===== src/rtl/wire_cmd_sequencer_if.sv =====
// -----------------------------------------------------------------------------
// wire_cmd_sequencer_if
//  Register-bus bundle between the host command sequencer and the app core.
//  One request (reg_wr or reg_rd) is held until reg_ack or until the requester
//  gives up on a timeout. reg_rdata is sampled in the reg_ack cycle of a read.
//
//  Signals
//   reg_addr   master->slave  ADDR_W  bus address, valid while reg_wr|reg_rd
//   reg_wdata  master->slave  16      write data, valid while reg_wr
//   reg_wr     master->slave  1       write request
//   reg_rd     master->slave  1       read request
//   reg_ack    slave->master  1       acknowledge, one cycle
//   reg_rdata  slave->master  16      read data, valid with reg_ack on reads
//
//  Modports
//   master  the sequencer side (drives requests)
//   slave   the register-file side (drives ack/rdata)
// -----------------------------------------------------------------------------
interface wire_cmd_sequencer_if #(
   parameter int unsigned ADDR_W = 4
) ();

   logic [ADDR_W-1:0] reg_addr;
   logic [15:0]       reg_wdata;
   logic              reg_wr;
   logic              reg_rd;
   logic              reg_ack;
   logic [15:0]       reg_rdata;

   modport master (
      output reg_addr,
      output reg_wdata,
      output reg_wr,
      output reg_rd,
      input  reg_ack,
      input  reg_rdata
   );

   modport slave (
      input  reg_addr,
      input  reg_wdata,
      input  reg_wr,
      input  reg_rd,
      output reg_ack,
      output reg_rdata
   );

endinterface


===== src/rtl/wire_cmd_sequencer.sv =====
// -----------------------------------------------------------------------------
// wire_cmd_sequencer
//  Host-command sequencer behind the okWireIn endpoints. A command word and an
//  argument word are turned into single-outstanding register-bus transactions.
//  A new command is signalled by flipping cmd_word[15]; the sequencer compares
//  it against the toggle of the last accepted command, so no pulse endpoint is
//  needed. Each transaction is handshaked, bounded by a timeout, and reported
//  through a status word plus the last read data.
//
//  Parameters
//   TIMEOUT_CYCLES  cycles a request may stay unacknowledged (1..2^CNT_W-1)
//   CNT_W           timeout counter width
//   ADDR_W          register-bus address width (<= 8)
//
//  Ports
//   ti_clock   in   system clock, rising edge
//   ti_reset   in   asynchronous active-high reset
//   cmd_word   in   [15] toggle, [14:12] opcode, [ADDR_W-1:0] register address
//   arg_word   in   write data / readback compare value
//   rdata_out  out  data of the last successful read
//   status     out  [15] done_toggle [14] busy [13] err_timeout [12] err_illegal
//                   [11] overrun [10] verify_fail [9:0] zero
//   reg_bus    master side of the register bus
//
//  Opcodes: 0 NOP, 1 WRITE, 2 READ, 3 WRITE_VERIFY, 7 CLEAR, 4-6 illegal.
// -----------------------------------------------------------------------------
module wire_cmd_sequencer #(
   parameter int unsigned TIMEOUT_CYCLES = 255,
   parameter int unsigned CNT_W          = 8,
   parameter int unsigned ADDR_W         = 4
) (
   input  logic                 ti_clock,
   input  logic                 ti_reset,
   input  logic [15:0]          cmd_word,
   input  logic [15:0]          arg_word,
   output logic [15:0]          rdata_out,
   output logic [15:0]          status,
   wire_cmd_sequencer_if.master reg_bus
);

   localparam logic [2:0] OpNop      = 3'd0;
   localparam logic [2:0] OpWrite    = 3'd1;
   localparam logic [2:0] OpRead     = 3'd2;
   localparam logic [2:0] OpWrVerify = 3'd3;
   localparam logic [2:0] OpClear    = 3'd7;

   // Counter value of the last cycle a request may wait for its ack.
   localparam logic [CNT_W-1:0] TmoLast = CNT_W'(TIMEOUT_CYCLES - 1);

   typedef enum logic [1:0] {
      StIdle,
      StWr,
      StRd,
      StDone
   } state_e;

   state_e            state_q, state_d;
   logic [2:0]        op_q, op_d;
   logic [ADDR_W-1:0] addr_q, addr_d;
   logic [15:0]       arg_q, arg_d;
   logic [CNT_W-1:0]  cnt_q, cnt_d;
   logic              last_tog_q, last_tog_d;
   logic              prev_tog_q;
   logic              busy_q, busy_d;
   logic              done_tog_q, done_tog_d;
   logic              err_to_q, err_to_d;
   logic              err_ill_q, err_ill_d;
   logic              ovr_q, ovr_d;
   logic              vfail_q, vfail_d;
   logic [15:0]       rdata_q, rdata_d;

   logic              cmd_tog;
   logic [2:0]        cmd_op;
   logic              req_wr;
   logic              req_rd;
   logic              tmo_hit;

   assign cmd_tog = cmd_word[15];
   assign cmd_op  = cmd_word[14:12];

   // Command bits between the opcode and the address field carry no meaning.
   logic unused_cmd_bits;
   assign unused_cmd_bits = ^cmd_word[11:ADDR_W];

   // ---------------------------------------------------------------------------
   // State register
   // ---------------------------------------------------------------------------
   always_ff @(posedge ti_clock or posedge ti_reset) begin
      if (ti_reset) begin
         state_q    <= StIdle;
         op_q       <= OpNop;
         addr_q     <= '0;
         arg_q      <= '0;
         cnt_q      <= '0;
         last_tog_q <= 1'b0;
         prev_tog_q <= 1'b0;
         busy_q     <= 1'b0;
         done_tog_q <= 1'b0;
         err_to_q   <= 1'b0;
         err_ill_q  <= 1'b0;
         ovr_q      <= 1'b0;
         vfail_q    <= 1'b0;
         rdata_q    <= '0;
      end else begin
         state_q    <= state_d;
         op_q       <= op_d;
         addr_q     <= addr_d;
         arg_q      <= arg_d;
         cnt_q      <= cnt_d;
         last_tog_q <= last_tog_d;
         prev_tog_q <= cmd_tog;
         busy_q     <= busy_d;
         done_tog_q <= done_tog_d;
         err_to_q   <= err_to_d;
         err_ill_q  <= err_ill_d;
         ovr_q      <= ovr_d;
         vfail_q    <= vfail_d;
         rdata_q    <= rdata_d;
      end
   end

   // ---------------------------------------------------------------------------
   // Next-state logic
   // ---------------------------------------------------------------------------
   assign tmo_hit = (cnt_q == TmoLast);

   always_comb begin
      state_d    = state_q;
      op_d       = op_q;
      addr_d     = addr_q;
      arg_d      = arg_q;
      cnt_d      = '0;
      last_tog_d = last_tog_q;
      busy_d     = busy_q;
      done_tog_d = done_tog_q;
      err_to_d   = err_to_q;
      err_ill_d  = err_ill_q;
      ovr_d      = ovr_q;
      vfail_d    = vfail_q;
      rdata_d    = rdata_q;

      // Any toggle movement while a command is in flight is lost, not queued.
      if ((state_q != StIdle) && (cmd_tog != prev_tog_q)) begin
         ovr_d = 1'b1;
      end

      unique case (state_q)
         StIdle: begin
            if (cmd_tog != last_tog_q) begin
               op_d       = cmd_op;
               addr_d     = cmd_word[ADDR_W-1:0];
               arg_d      = arg_word;
               last_tog_d = cmd_tog;
               busy_d     = 1'b1;
               case (cmd_op)
                  OpWrite, OpWrVerify: state_d = StWr;
                  OpRead:              state_d = StRd;
                  OpNop, OpClear:      state_d = StDone;
                  default: begin
                     err_ill_d = 1'b1;
                     state_d   = StDone;
                  end
               endcase
            end
         end

         StWr: begin
            // An ack in the last allowed cycle still counts as success.
            if (reg_bus.reg_ack) begin
               state_d = (op_q == OpWrVerify) ? StRd : StDone;
            end else if (tmo_hit) begin
               err_to_d = 1'b1;
               state_d  = StDone;
            end else begin
               cnt_d = cnt_q + 1'b1;
            end
         end

         StRd: begin
            if (reg_bus.reg_ack) begin
               rdata_d = reg_bus.reg_rdata;
               if ((op_q == OpWrVerify) && (reg_bus.reg_rdata != arg_q)) begin
                  vfail_d = 1'b1;
               end
               state_d = StDone;
            end else if (tmo_hit) begin
               err_to_d = 1'b1;
               state_d  = StDone;
            end else begin
               cnt_d = cnt_q + 1'b1;
            end
         end

         StDone: begin
            done_tog_d = last_tog_q;
            busy_d     = 1'b0;
            state_d    = StIdle;
            // Clearing overrides an overrun flagged in this same cycle.
            if (op_q == OpClear) begin
               err_to_d  = 1'b0;
               err_ill_d = 1'b0;
               ovr_d     = 1'b0;
               vfail_d   = 1'b0;
            end
         end

         default: begin
            state_d = StIdle;
         end
      endcase
   end

   // ---------------------------------------------------------------------------
   // Outputs
   // ---------------------------------------------------------------------------
   // Requests decode straight from the state so that reset drops them at once.
   always_comb begin
      req_wr            = (state_q == StWr);
      req_rd            = (state_q == StRd);
      reg_bus.reg_wr    = req_wr;
      reg_bus.reg_rd    = req_rd;
      reg_bus.reg_addr  = (req_wr || req_rd) ? addr_q : '0;
      reg_bus.reg_wdata = req_wr ? arg_q : '0;
      rdata_out         = rdata_q;
      status            = {done_tog_q, busy_q, err_to_q, err_ill_q, ovr_q, vfail_q, 10'b0};
   end

endmodule


===== src/flat_wrapper.sv =====
// flat-port wrapper written by rule: the top's interface ports become plain ports
module wire_cmd_sequencer_flat 
#(
   parameter int unsigned TIMEOUT_CYCLES = 255,
   parameter int unsigned CNT_W          = 8,
   parameter int unsigned ADDR_W         = 4
)
  (ti_clock, ti_reset, cmd_word, arg_word, rdata_out, status, reg_bus_reg_addr, reg_bus_reg_wdata, reg_bus_reg_wr, reg_bus_reg_rd, reg_bus_reg_ack, reg_bus_reg_rdata);
  wire_cmd_sequencer_if #(.ADDR_W(ADDR_W)) reg_bus_i ();
  input  logic ti_clock;
  input  logic ti_reset;
  input  logic [15:0] cmd_word;
  input  logic [15:0] arg_word;
  output logic [15:0] rdata_out;
  output logic [15:0] status;
  output wire logic [$bits(reg_bus_i.reg_addr)-1:0] reg_bus_reg_addr;
  output wire logic [$bits(reg_bus_i.reg_wdata)-1:0] reg_bus_reg_wdata;
  output wire logic [$bits(reg_bus_i.reg_wr)-1:0] reg_bus_reg_wr;
  output wire logic [$bits(reg_bus_i.reg_rd)-1:0] reg_bus_reg_rd;
  input wire logic [$bits(reg_bus_i.reg_ack)-1:0] reg_bus_reg_ack;
  input wire logic [$bits(reg_bus_i.reg_rdata)-1:0] reg_bus_reg_rdata;
  assign reg_bus_reg_addr = reg_bus_i.reg_addr;
  assign reg_bus_reg_wdata = reg_bus_i.reg_wdata;
  assign reg_bus_reg_wr = reg_bus_i.reg_wr;
  assign reg_bus_reg_rd = reg_bus_i.reg_rd;
  assign reg_bus_i.reg_ack = reg_bus_reg_ack;
  assign reg_bus_i.reg_rdata = reg_bus_reg_rdata;
  wire_cmd_sequencer #(.TIMEOUT_CYCLES(TIMEOUT_CYCLES), .CNT_W(CNT_W), .ADDR_W(ADDR_W)) u_core (.ti_clock(ti_clock), .ti_reset(ti_reset), .cmd_word(cmd_word), .arg_word(arg_word), .rdata_out(rdata_out), .status(status), .reg_bus(reg_bus_i));
endmodule

===== config.mk =====
export PLATFORM = asap7
export DESIGN_NAME = wire_cmd_sequencer_flat
export DESIGN_NICKNAME = d
export VERILOG_FILES = /design/src/rtl/wire_cmd_sequencer_if.sv /design/src/rtl/wire_cmd_sequencer.sv /design/src/flat_wrapper.sv
export SDC_FILE = /design/constraint.sdc
export NUM_CORES = 1
export LEC_CHECK = 0
export ABC_AREA = 1
export BUFFER_PORTS_ARGS = -buffer_cell BUFx2_ASAP7_75t_R
export CAP_MARGIN = 20
export CORE_ASPECT_RATIO = 0.6
export CORE_MARGIN = 1
export CORE_UTILIZATION = 57
export CORNER = TC
export CTS_CLUSTER_DIAMETER = 10
export DETAILED_ROUTE_END_ITERATION = 8
export GPL_ROUTABILITY_DRIVEN = 0
export GPL_TIMING_DRIVEN = 0
export PLACE_DENSITY = 0.95
export SKIP_LAST_GASP = 1
export SYNTH_ARGS = -nofsm -noshare
export SYNTH_HDL_FRONTEND = slang
export SYNTH_SLANG_ARGS = --single-unit
export TNS_END_PERCENT = 1

===== constraint.sdc =====
# times in ps, capacitances in fF
create_clock -name ti_clock -period 350 [get_ports ti_clock]
set_input_delay 70 -clock ti_clock [delete_from_list [all_inputs] [get_ports ti_clock]]
set_output_delay 70 -clock ti_clock [all_outputs]
set_load 1 [all_outputs]

Yosys cells after proc, flatten, opt, wreduce, memory -nomap -nowiden
Cells that the tools add are included.
- flip-flop bits (word level): 57
- latch bits: 0
- RAM bits: 0
- bits in read-only memories: 0
- output and inout bits: 54
- logic and storage cells: 80
- memories: 0
- add/subtract/negate cells: 1
- $mul: 0
- divide/modulo/power cells: 0
- $lt $le $gt $ge: 0
- eq/ne operators: 20
- shifts and indexed selects: 0
- multiplexer cells: 27
- bitwise operators: 0
- reductions and logical operators: 18
- operators with widths (cell ; count):
    8-bit 2-to-1 mux ; 3
    16-bit 2-to-1 mux ; 1
    16-bit inequality test ; 1
    1-bit 2-to-1 mux ; 12
    4-bit AND reduction ; 3
    2-bit by 1-bit inequality test with 1-bit output, second input constant ; 5
    3-bit by 2-bit == test with 1-bit output, second input constant ; 3
    8-bit by 1-bit adder with 8-bit output, second input constant ; 1
    8-bit == test, second input constant ; 1
    2-bit 2-to-1 mux ; 4
    1-bit case mux with 2 select lines ; 4
    2-bit case mux with 4 select lines ; 1
    2-bit nonzero test ; 4
    3-bit == test, second input constant ; 2
    2-bit AND reduction ; 3
    5-bit OR reduction ; 1
    2-bit == test, second input constant ; 2
    4-bit 2-to-1 mux ; 1
    2-bit inequality test, second input constant ; 2
    2-bit case mux with 2 select lines ; 1
    2-bit OR reduction ; 2
    3-bit by 1-bit == test with 1-bit output, second input constant ; 1
    3-bit logical NOT ; 1
    2-bit by 1-bit == test with 1-bit output, second input constant ; 1
    4 further kinds ; 6

Logic depth before layout (Yosys ltp)
Gate-level depths: netlist (run 1).
- depth after elaboration: 5
- depth in mapped cells: 7

Worst setup path before layout (run 1)
No wires, ideal clock.
- path type: flip-flop to output port
- start point: reg u_core.state_q[0]
- end point: out reg_bus_reg_addr[0]
- arrival time: 185.7 ps
- data required time: 280.0 ps
- setup slack: 94.3 ps
- stages on the path, launching flop included: 5
- path buffers: 0
- cells stage by stage: DFFASRHQNx1 > INVx2 > NOR2x2 > NOR2x2 > NOR2x1
- word-level cells in the longest chain between the ends: 3
- ends and longest elaborated chain (item ; line ; RTL):
    start: declaration ; wire_cmd_sequencer.sv:57 ; state_e state_q, state_d;
    start signal: assignment ; wire_cmd_sequencer.sv:90 ; state_q <= StIdle;
    start signal: assignment ; wire_cmd_sequencer.sv:105 ; state_q <= state_d;
    2-bit by 1-bit == test with 1-bit output or 2-bit == test (tied branches) ; wire_cmd_sequencer.sv:218, wire_cmd_sequencer.sv:219 ;
    1-bit logical OR (*) ; wire_cmd_sequencer.sv:222 ; reg_bus.reg_addr = (req_wr || req_rd) ? addr_q : '0;
    4-bit 2-to-1 mux (*) ; wire_cmd_sequencer.sv:222 ;
    end: declaration ; flat_wrapper.sv:16 ; output wire logic [$bits(reg_bus_i.reg_addr)-1:0] reg_bus_reg_addr;
Every way passes the cells marked *; elsewhere a longest branch is shown, timed or not.

Final worst setup path (run 1)
- start point: reg u_core.state_q[1]
- end point: out reg_bus_reg_addr[1]
The elaborated chain is that of the path after synthesis.

==> results of run 1 <==
cells in the mapped netlist (2+ instances only):
| master | count | area [µm²] |
|---|---|---|
| AND3x1 | 39 | 3.41 |
| BUFx6f | 2 | 0.292 |
| NAND2x1 | 16 | 1.40 |
| AOI21x1 | 6 | 0.700 |
| DFFASRHQNx1 | 57 | 21.6 |
| BUFx2 | 21 | 1.53 |
| NOR2x2 | 4 | 0.583 |
| XOR2x2 | 18 | 2.89 |
| NOR2x1 | 42 | 3.67 |
| AO21x1 | 46 | 4.02 |
| INVx2 | 3 | 0.175 |
| NOR3x1 | 2 | 0.321 |
| INVx1 | 54 | 2.36 |
| AND2x2 | 3 | 0.262 |
| BUFx3 | 4 | 0.350 |
| AND4x1 | 3 | 0.306 |
| OR3x1 | 2 | 0.175 |
| OAI21x1 | 4 | 0.467 |
| XNOR2x2 | 2 | 0.321 |
per-layer routing:
layer | vias up | wire (µm) | global-route usage [%]
M4 | 70 | 147 | 5.00
M2 | 1793 | 334 | 23.8
M7 | - | 0 | 0
M5 | 0 | 58 | 3.71
M1 | 1293 | - | -
M6 | 0 | 0 | 0
M3 | 297 | 435 | 18.7
metrics by stage:
stage                     cell area [µm²]  utilization (%)  total power, mW  hold slack (ps)  setup WS [ps]
after floorplan                      48.6                -            0.767             56.2           94.3
after global placement               56.4             72.6            0.880             61.2           60.6
after detailed placement             56.7             73.0            0.893             61.2           57.0
after CTS                            58.8             75.7             1.07             14.2           19.3
after global routing                 58.8             75.7             1.10             11.8           10.1
final                                58.8             75.7             1.07             15.3           19.1
how the worst max path moves through the flow:
stage,from,end,slack (ps),depth (start not counted)
2_1_floorplan,u_core.state_q[0]$_DFFE_PP0P_,reg_bus_reg_addr[0],94,4
3_3_place_gp,u_core.state_q[0]$_DFFE_PP0P_,reg_bus_reg_addr[3],61,5
3_5_place_dp,u_core.state_q[0]$_DFFE_PP0P_,reg_bus_reg_addr[1],57,5
4_1_cts,u_core.state_q[1]$_DFFE_PP0P_,reg_bus_reg_addr[1],19,5
5_1_grt,u_core.state_q[1]$_DFFE_PP0P_,reg_bus_reg_addr[1],10,5
6_report,u_core.state_q[1]$_DFFE_PP0P_,reg_bus_reg_addr[1],19,5
final cells by class:
class	count	share of cell area, %
tap	50	2.48
tie	67	4.98
buffer	28	4.14
multi-input combinational	191	32.4
inverter	58	4.46
clock buffer	16	3.45
sequential	57	36.7
timing repair buffer	88	11.4
logic make-up (layout without fill, tap and decap cells):
kind of cell	after synthesis	in the layout	synth area share [%]
and+or+nand+nor	113	113	22.8
DFF	57	57	47.2
AOI/OAI and AO/OA	58	58	11.8
xor gates and xnor gates	20	20	7.01
buffers and inverters	86	190	11.0
other	2	67	0.191
worst max-delay path, stage by stage, from the launching register on:
cell         delay (ps)
DFFASRHQNx1          68
BUFx6f               30
NOR2x2               26
NOR2x2               34
NOR2x1               17
BUFx2                22
timing repair:
item / CTS / global route
setup buffers: 1 / 0
setup endpoints to repair: 4 / 0
resized for setup: 0 / 0
registers in the layout (all words and copies together), names as in the netlist, 2 cells and up:
name	count
u_core.cnt_q	8
u_core.rdata_out	16
u_core.op_q	3
u_core.addr_q	4
u_core.state_q	2
u_core.arg_q	16
report_power, final:
group | total [mW] | internal, mW | switching (mW)
Sequential | 0.363 | 0.296 | 0.0673
Combinational | 0.531 | 0.268 | 0.263
Clock | 0.173 | 0.106 | 0.0669
Total | 1.07 | 0.670 | 0.397
==> out/results.ini, run 1 <==
[timing]
min_period_over_period_pct=94.5
maxSlewHeadroom_pct=53.9
final.setup_skew_ps=3.48
setup_tns_ps=0
fmax_mhz=3020
period_needed_ps=331
drv_slew=0
rsz0062_at_grt=false
hold_viol=0
setup_viol=0
tightest_slew_ps=148

[layout]
area_growth_pct=28.4
final_cells=555
drive_gt1_share_pct=33.1
layout.nets=551
antenna_cells=0
nFillCells=400
final_cell_mix=BUFx2, DFFASRHQNx1, TIEHIx1
seq_area_um2=21.6
mostFrequentLayoutCell=BUFx2
multi_input_area_um2=19.0

[floorplanning]
design.die.area_um2=121
rows=25
design.core.area_um2=77.6
die_h_um=8.94
initial_utilization_pct=59.0
ios=105
die_w_um=13.6

[critical_path]
r2r_end=u_core.arg_q[7]$_DFFE_PP0P_
cp_data_required_time_ps=280
reg2regPathDepth=8
crit_fanout=10
endpoint_kind=output pin
r2r_slack_ps=101
r2r_start=u_core.state_q[0]$_DFFE_PP0P_
start_kind=register
criticalPathCategory=register to output pin
cp.arrival_ps=261

[clock_tree]
cts_max_level=3
cts_sinks=57
cts_root_buf=BUFx4
holdBufCountCts=0
cts.clk_slew.worst_paths_ps=19
cts_tree=built
cts_max_path_buffers=2
cts-buffers-inserted=9
clk_latency_ps=60

[detailed_routing]
drt-total-wl_um=975
vias=3453
first_iter_violations=71
drc_errors=0
viasPerCell=6.22
routedWlPerCell_um=1.76
ant_nets=0
first_pass_iters=4

[place]
place_hpwl_um=799
dp_cells=538
numPortBuffers=86

[outcome]
outcome=completed

[hold_path]
hold_end=u_core.prev_tog_q$_DFF_PP0_
min_path_type=input pin to register
hold_depth=1
holdCritStartpoint=cmd_word[15]

[pwr]
pwr_density_cell_nw_per_um2=18100
cellLeakagePower_nw=40.4
peakVddDrop_v=0.00436

[synthesis]
yosys_warnings=1
avgSynthCellArea_um2=0.136
async_flop_share_pct=100
synth_flop_cell=DFFASRHQNx1
synth_cell_types=27
syn_inst=336
ys_seq_area_share_pct=47.2
syn_area_um2=45.8
ys_ff_latch=57

[global_routing]
grt_pass1_wl_um=1550
grtUsageTotal_pct=10.4
grt_max_degree=32
grt_pass1_vias=3189
grt-ovfl-total=0

[run]
maxCapViolCount=0

Power figures use the tool's default switching activity.
==> run 2: changes to the inputs <==
--- a/config.mk
+++ b/config.mk
@@ -16,7 +16,7 @@
 export DETAILED_ROUTE_END_ITERATION = 8
 export GPL_ROUTABILITY_DRIVEN = 0
 export GPL_TIMING_DRIVEN = 0
-export PLACE_DENSITY = 0.95
+export PLACE_DENSITY = 0.84
 export SKIP_LAST_GASP = 1
 export SYNTH_ARGS = -nofsm -noshare
 export SYNTH_HDL_FRONTEND = slang
==> run 2 against run 1 <==
Total power fell by 0.92%. Sequential power barely moved. Hold slack got worse by 1.3 ps. Fmax fell by 1.1%. Clock skew rose by 0.61 ps. First-iteration DRC count rose by 51%. Sequential cell count did not move. Register-to-register slack got worse by 5 ps. Utilization rose by 0.075 points. Count of clock-buffer cells in the layout fell by 3. Critical path type unchanged. Highest routed layer unchanged.
==> out/results.ini, run 2 (synthesis gave the netlist of run 1 again) <==
[hold_path]
holdCritStartpoint=cmd_word[15]
min_path_type=input pin to register
hold_depth=1  ; unchanged

[layout]
seq_area_um2=21.6  ; unchanged
final_area_um2=58.9  ; about the same
area_growth_pct=28.6  ; about the same
antenna_cells=0  ; unchanged
nFillCells=427  ; +6.8%
drive_gt1_share_pct=33.2  ; +0.13 points
final_core_util_pct=75.8  ; about the same
final_cell_mix=BUFx2, DFFASRHQNx1, TIEHIx1
layout.nets=552  ; +0.18%
multi_input_area_um2=19.0  ; unchanged
mostFrequentLayoutCell=BUFx2

[timing]
tightest_slew_ps=87.4  ; -60.3 ps
rsz0062_at_grt=false
period_needed_ps=335  ; +3.71 ps
setup_tns_ps=0  ; unchanged
maxSlewHeadroom_pct=72.7  ; +19 points
min_period_over_period_pct=95.6  ; +1.1 points
hold_viol=0  ; unchanged
drv_slew=0  ; unchanged
fmax_mhz=2990  ; -1.1%
setup_viol=0  ; unchanged
final.setup_skew_ps=4.09  ; +0.615 ps

[critical_path]
reg2regPathDepth=8  ; unchanged
endpoint_kind=output pin
r2r_end=u_core.arg_q[5]$_DFFE_PP0P_
criticalPathCategory=register to output pin
path_depth=5  ; unchanged
cp_slowest_stage_delay_ps=68  ; about the same
endpoint=reg_bus_reg_addr[0]
crit_slowest_cell=DFFASRHQNx1
start_kind=register
cp_data_required_time_ps=280  ; about the same
crit_top_cell=NOR2x2
cp-startpoint=u_core.state_q[0]$_DFFE_PP0P_
crit_family=simple AND/OR/NAND/NOR gates
crit_chain=INVx2 > NOR2x2 > NOR2x2 > NOR2x1 > BUFx2
r2r_start=u_core.state_q[0]$_DFFE_PP0P_
r2r_slack_ps=97  ; -5 ps
cp.arrival_ps=265  ; +4 ps
crit_buf_inv=2  ; unchanged
crit_fanout=10  ; unchanged

[detailed_routing]
routedWlPerCell_um=1.73  ; -1.3%
ant_nets=0  ; unchanged
first_pass_iters=3  ; -1
viasPerCell=6.26  ; +0.66%
drc_errors=0  ; unchanged
vias=3482  ; +0.84%
drt-total-wl_um=964  ; -1.1%
first_iter_violations=107  ; +51%

[floorplanning]
ios=105  ; unchanged
design.die.area_um2=121  ; unchanged
initial_utilization_pct=59.0  ; unchanged
die_w_um=13.6  ; unchanged
die_h_um=8.94  ; unchanged
design.core.area_um2=77.6  ; unchanged
rows=25  ; unchanged

[global_routing]
m4_usage_pct=5.53  ; +0.53 points
grtUsageTotal_pct=10.3  ; -0.045 points
use_m2_pct=24.3  ; +0.49 points
grt_pass1_vias=3157  ; -1.0%
grtUsagem3_pct=17.9  ; -0.82 points
grt-ovfl-total=0  ; unchanged
grt_max_degree=23  ; -28%
gr-max-usage-layer=M2
grt_pass1_wl_um=1520  ; -1.4%

[clock_tree]
cts_tree=built
holdBufCountCts=0  ; unchanged
cts_root_buf=BUFx4
cts_sinks=57  ; unchanged
cts_resized=0  ; unchanged
cts.clk_slew.worst_paths_ps=20  ; about the same
cts_max_path_buffers=2  ; unchanged
cts_max_level=3  ; unchanged
clk_latency_ps=62  ; +2 ps
cts-buffers-inserted=9  ; unchanged
cts_setup_buffers=1  ; unchanged

[run]
maxCapViolCount=0  ; unchanged

[pwr]
peakVddDrop_v=0.00425  ; -2.6%
pwr_density_cell_nw_per_um2=18000  ; -1.0%
report.power.total_mw=1.06  ; -0.92%
cellLeakagePower_nw=40.5  ; +0.17%

[outcome]
outcome=completed

[place]
dpl_cell_area_um2=56.9  ; +0.31%
numPortBuffers=86  ; unchanged
place_hpwl_um=786  ; -1.7%

run 2: cell count changes in the layout (fill, tap and decap cells not counted):
cell	before	now
INVx4	0	1
BUFx12	0	1
BUFx16f	1	0
BUFx12f	1	2
INVx3	1	3
BUFx2	109	107
BUFx10	3	2
run 2: layer usage:
layer	routed length, µm	vias up	part of all wire (%)
M1	-	1295	-
M2	343	1780	36
M3	408	348	42
M4	161	59	17
M5	49	0	5.1
M6	0	0	0
M7	0	-	0
run 2: worst min path at each step:
stage	to	slack, ps
2_1_floorplan	u_core.vfail_q$_DFFE_PP0P_	56
3_3_place_gp	u_core.vfail_q$_DFFE_PP0P_	61
3_5_place_dp	u_core.vfail_q$_DFFE_PP0P_	60
4_1_cts	u_core.prev_tog_q$_DFF_PP0_	13
5_1_grt	u_core.prev_tog_q$_DFF_PP0_	10
6_report	u_core.prev_tog_q$_DFF_PP0_	14
run 2: layout make-up:
class                      instances  area share [%]
buffer                            28            4.14
clock buffer                      13            2.85
clock inverter                     3           0.396
inverter                          58            4.46
multi-input combinational        191            32.4
sequential                        57            36.7
tap                               50            2.48
tie                               67            4.98
timing repair buffer              89            11.6
run 2: metrics by stage:
step | setup slack [ps] | std cells | hold WS, ps
after floorplan | 94.3 | 401 | 56.2
after global placement | 59.3 | 537 | 61.3
after detailed placement | 55.8 | 539 | 60.4
after CTS | 15.7 | 556 | 12.6
after global routing | 3.20 | 556 | 10.1
final | 15.4 | 556 | 14.0
run 2: power breakdown:
group | leakage, nW | switching [mW] | internal (mW) | total (mW)
Combinational | 28.5 | 0.263 | 0.268 | 0.531
Sequential | 9.59 | 0.0657 | 0.296 | 0.361
Clock | 2.42 | 0.0723 | 0.0922 | 0.165
Total | 40.5 | 0.401 | 0.656 | 1.06
==> run 3: changes to the inputs <==
--- a/config.mk
+++ b/config.mk
@@ -5,18 +5,17 @@
 export SDC_FILE = /design/constraint.sdc
 export NUM_CORES = 1
 export LEC_CHECK = 0
-export ABC_AREA = 1
+export ABC_AREA = 0
 export BUFFER_PORTS_ARGS = -buffer_cell BUFx2_ASAP7_75t_R
 export CAP_MARGIN = 20
 export CORE_ASPECT_RATIO = 0.6
 export CORE_MARGIN = 1
-export CORE_UTILIZATION = 57
+export CORE_UTILIZATION = 47
 export CORNER = TC
 export CTS_CLUSTER_DIAMETER = 10
 export DETAILED_ROUTE_END_ITERATION = 8
 export GPL_ROUTABILITY_DRIVEN = 0
-export GPL_TIMING_DRIVEN = 0
-export PLACE_DENSITY = 0.84
+export PLACE_DENSITY = 0.74
 export SKIP_LAST_GASP = 1
 export SYNTH_ARGS = -nofsm -noshare
 export SYNTH_HDL_FRONTEND = slang
==> constraint.sdc (replaced) <==
# times in ps, capacitances in fF
create_clock -name ti_clock -period 300 [get_ports ti_clock]
set_input_delay 60 -clock ti_clock [delete_from_list [all_inputs] [get_ports ti_clock]]
set_output_delay 60 -clock ti_clock [all_outputs]
set_load 1 [all_outputs]
==> run 3 against run 2 <==
The flow now finishes with violations (negative setup slack). Sequential share of layout area rose by 2.2 points. Utilization fell by 14 points. Clock power rose by 13%. Largest cell class unchanged.
==> out/results.ini, run 3 <==
[outcome]
outcome=finished, violations left
violations=negative setup slack

[hold_path]
min_path_type=input pin to register

[place]
place_hpwl_um=667  ; -15%
numPortBuffers=86  ; unchanged

[clock_tree]
cts_max_path_buffers=2  ; unchanged
cts_sinks=57  ; unchanged
clk_latency_ps=61  ; about the same
cts-buffers-inserted=9  ; unchanged
cts_max_level=3  ; unchanged
cts.clk_slew.worst_paths_ps=20  ; about the same
cts_tree=built
cts_root_buf=BUFx4

[pwr]
p_sw_share_pct=35.1  ; -2.8 points
report.power.total_mw=1.22  ; +15%
peakVddDrop_v=0.00453  ; +6.7%
internal_power_uw=790  ; +20%
power.share.combinational_pct=48.3  ; -2.0 points
pwr-share-seq_pct=36.4  ; +2.2 points
clkPwrFrac_pct=15.3  ; -0.3 points
cellLeakagePower_nw=38.6  ; -4.7%
p_sw_uw=428  ; +6.7%
pwr_density_cell_nw_per_um2=21900  ; +22%

[detailed_routing]
drt-total-wl_um=891  ; -7.6%
vias=3044  ; -13%
wl_m2_um=340  ; -0.87%
first_pass_iters=3  ; unchanged
routedWlPerCell_um=1.79  ; +3.2%
drc_errors=0  ; unchanged
viasPerCell=6.11  ; -2.4%
ant_nets=0  ; unchanged
wl_m3_um=391  ; -4.2%
m4_length_um=120  ; -25%
first_iter_violations=74  ; -31%

[synthesis]
syn_inst=291  ; -13%
synthTopCellsByCount=DFFASRHQNx1, OA21x2, NAND2x1
async_flop_share_pct=100  ; unchanged
yosys-top-cells-area=DFFASRHQNx1, OA21x2, NAND2x1
yosysMostFrequentCell=DFFASRHQNx1
synth_top_area_cell=DFFASRHQNx1
avgSynthCellArea_um2=0.149  ; +9.2%
syn_area_um2=43.3  ; -5.4%
yosys_warnings=1  ; unchanged
ys_seq_area_share_pct=49.9  ; +2.7 points
synth_cell_types=32  ; +19%
synth_flop_cell=DFFASRHQNx1
synth_top_area_share_pct=49.9  ; +2.7 points
ys_ff_latch=57  ; unchanged

[floorplanning]
die_w_um=14.4  ; +6.1%
design.core.area_um2=90.1  ; +16%
die_h_um=9.44  ; +5.5%
rows=27  ; +8.0%
design.die.area_um2=136  ; +12%
ios=105  ; unchanged
initial_utilization_pct=48.1  ; -11 points

[global_routing]
grt_pass1_wl_um=1390  ; -8.5%
grt_pass1_vias=2858  ; -9.5%
grtUsageTotal_pct=8.20  ; -2.1 points
grt_max_degree=33  ; +43%
grt-ovfl-total=0  ; unchanged

[timing]
maxSlewHeadroom_pct=62.7  ; -10 points
period_needed_ps=306
drv_slew=0  ; unchanged
rsz0062_at_grt=true
whs_ps=19.9  ; +5.93 ps
min_period_over_period_pct=102
fmax_mhz=3270
setup_viol=17  ; +17
tightest_slew_ps=119  ; +32.0 ps
final.setup_skew_ps=3.28  ; -0.815 ps
hold_viol=0  ; unchanged
final.setup.worst_slack_ps=-5.97  ; -21.4 ps

[layout]
layout.nets=492  ; -11%
final_cell_mix=BUFx2, DFFASRHQNx1, TIEHIx1
mostFrequentLayoutCell=BUFx2
nFillCells=508  ; +19%
seq_area_um2=21.6  ; unchanged
antenna_cells=0  ; unchanged
multi_input_area_um2=18.1  ; -5.0%
final_core_util_pct=61.6  ; -14 points
area_growth_pct=28.2
drive_gt1_share_pct=43.9  ; +11 points

[critical_path]
start_kind=register
cp.arrival_ps=246  ; -19 ps
criticalPathCategory=register to output pin
endpoint_kind=output pin
cp_data_required_time_ps=240  ; -40 ps
crit_fanout=5  ; -5

[run]
maxCapViolCount=0  ; unchanged

## run 3: power by group through the flow
stage,sequential (mW),combinational (mW),clock (mW)
3_3_place_gp,0.453,0.546,0
6_report,0.443,0.589,0.186
5_1_grt,0.449,0.616,0.196
2_1_floorplan,0.437,0.432,0
4_1_cts,0.443,0.590,0.187
3_5_place_dp,0.455,0.551,0
## run 3: per-layer routing
metal	global-route usage, %	share of wire, %	vias up
M1	-	-	1140
M2	19.4	38	1607
M3	14.2	44	236
M4	3.98	13	59
M5	2.93	4.3	2
M6	0	0	0
M7	0	0	-
## run 3: timing repair
| action | 4_1_cts | 5_1_grt |
|---|---|---|
| endpoints found under the setup margin | 20 | 20 |
| gates resized for setup | 5 | 0 |
| pin swaps | 2 | 0 |
| hold buffers | 0 | 1 |
| hold endpoints to repair | 0 | 1 |
| setup buffers | 6 | 0 |
## run 3: layout make-up
cell class,instances,area share [%]
tie cells,67,5.28
inverters,33,2.76
repair buffers,100,14.4
well taps,54,2.84
clock inverters,1,0.131
flip-flops and latches,57,38.9
clock buffers,13,3.07
multi-input cells,173,32.6
## run 3: per-stage QoR
step                      TNS (ps)  std cells  area [µm²]  worst slack [ps]
after detailed placement         0        477        53.0              25.4
after CTS                    -37.9        497        55.4             -4.72
after global placement           0        477        53.0              27.5
after global routing          -249        498        55.5             -17.3
after floorplan                  0        356        46.2              45.2
final                        -61.7        498        55.5             -5.97
## run 3: cells by family (layout without fill, tap and decap cells)
family | count (synthesis) | in the layout | synth area share, %
xor gates and xnor gates | 20 | 20 | 7.44
DFF | 57 | 57 | 49.9
buffers and inverters | 59 | 147 | 8.15
AOI/OAI and AO/OA | 55 | 55 | 13.1
other | 2 | 67 | 0.202
and+or+nand+nor | 98 | 98 | 21.3
## run 3: path summary, 6_finish.rpt
check | startpoint | to | slack (ps) | cells after the start
worst max-delay path | u_core.state_q[1]$_DFFE_PP0P_ | reg_bus_reg_addr[3] | -6 | 5
worst min-delay path | arg_word[0] | u_core.arg_q[0]$_DFFE_PP0P_ | 20 | 2
worst max register to register | u_core.state_q[1]$_DFFE_PP0P_ | u_core.arg_q[12]$_DFFE_PP0P_ | 20 | 6
min in group asynchronous | ti_reset | u_core.rdata_out[2]$_DFFE_PP0P_ | 20 | 2
max in group asynchronous | ti_reset | u_core.addr_q[2]$_DFFE_PP0P_ | 186 | 3
worst min register to register | u_core.busy_q$_DFFE_PP0P_ | u_core.busy_q$_DFFE_PP0P_ | 58 | 1
## run 3: critical path: stages (launching register included)
cell	delay (ps)
DFFASRHQNx1	84
NAND2x2	30
INVx3	13
NOR2x2	20
NOR2x1	15
BUFx3	20
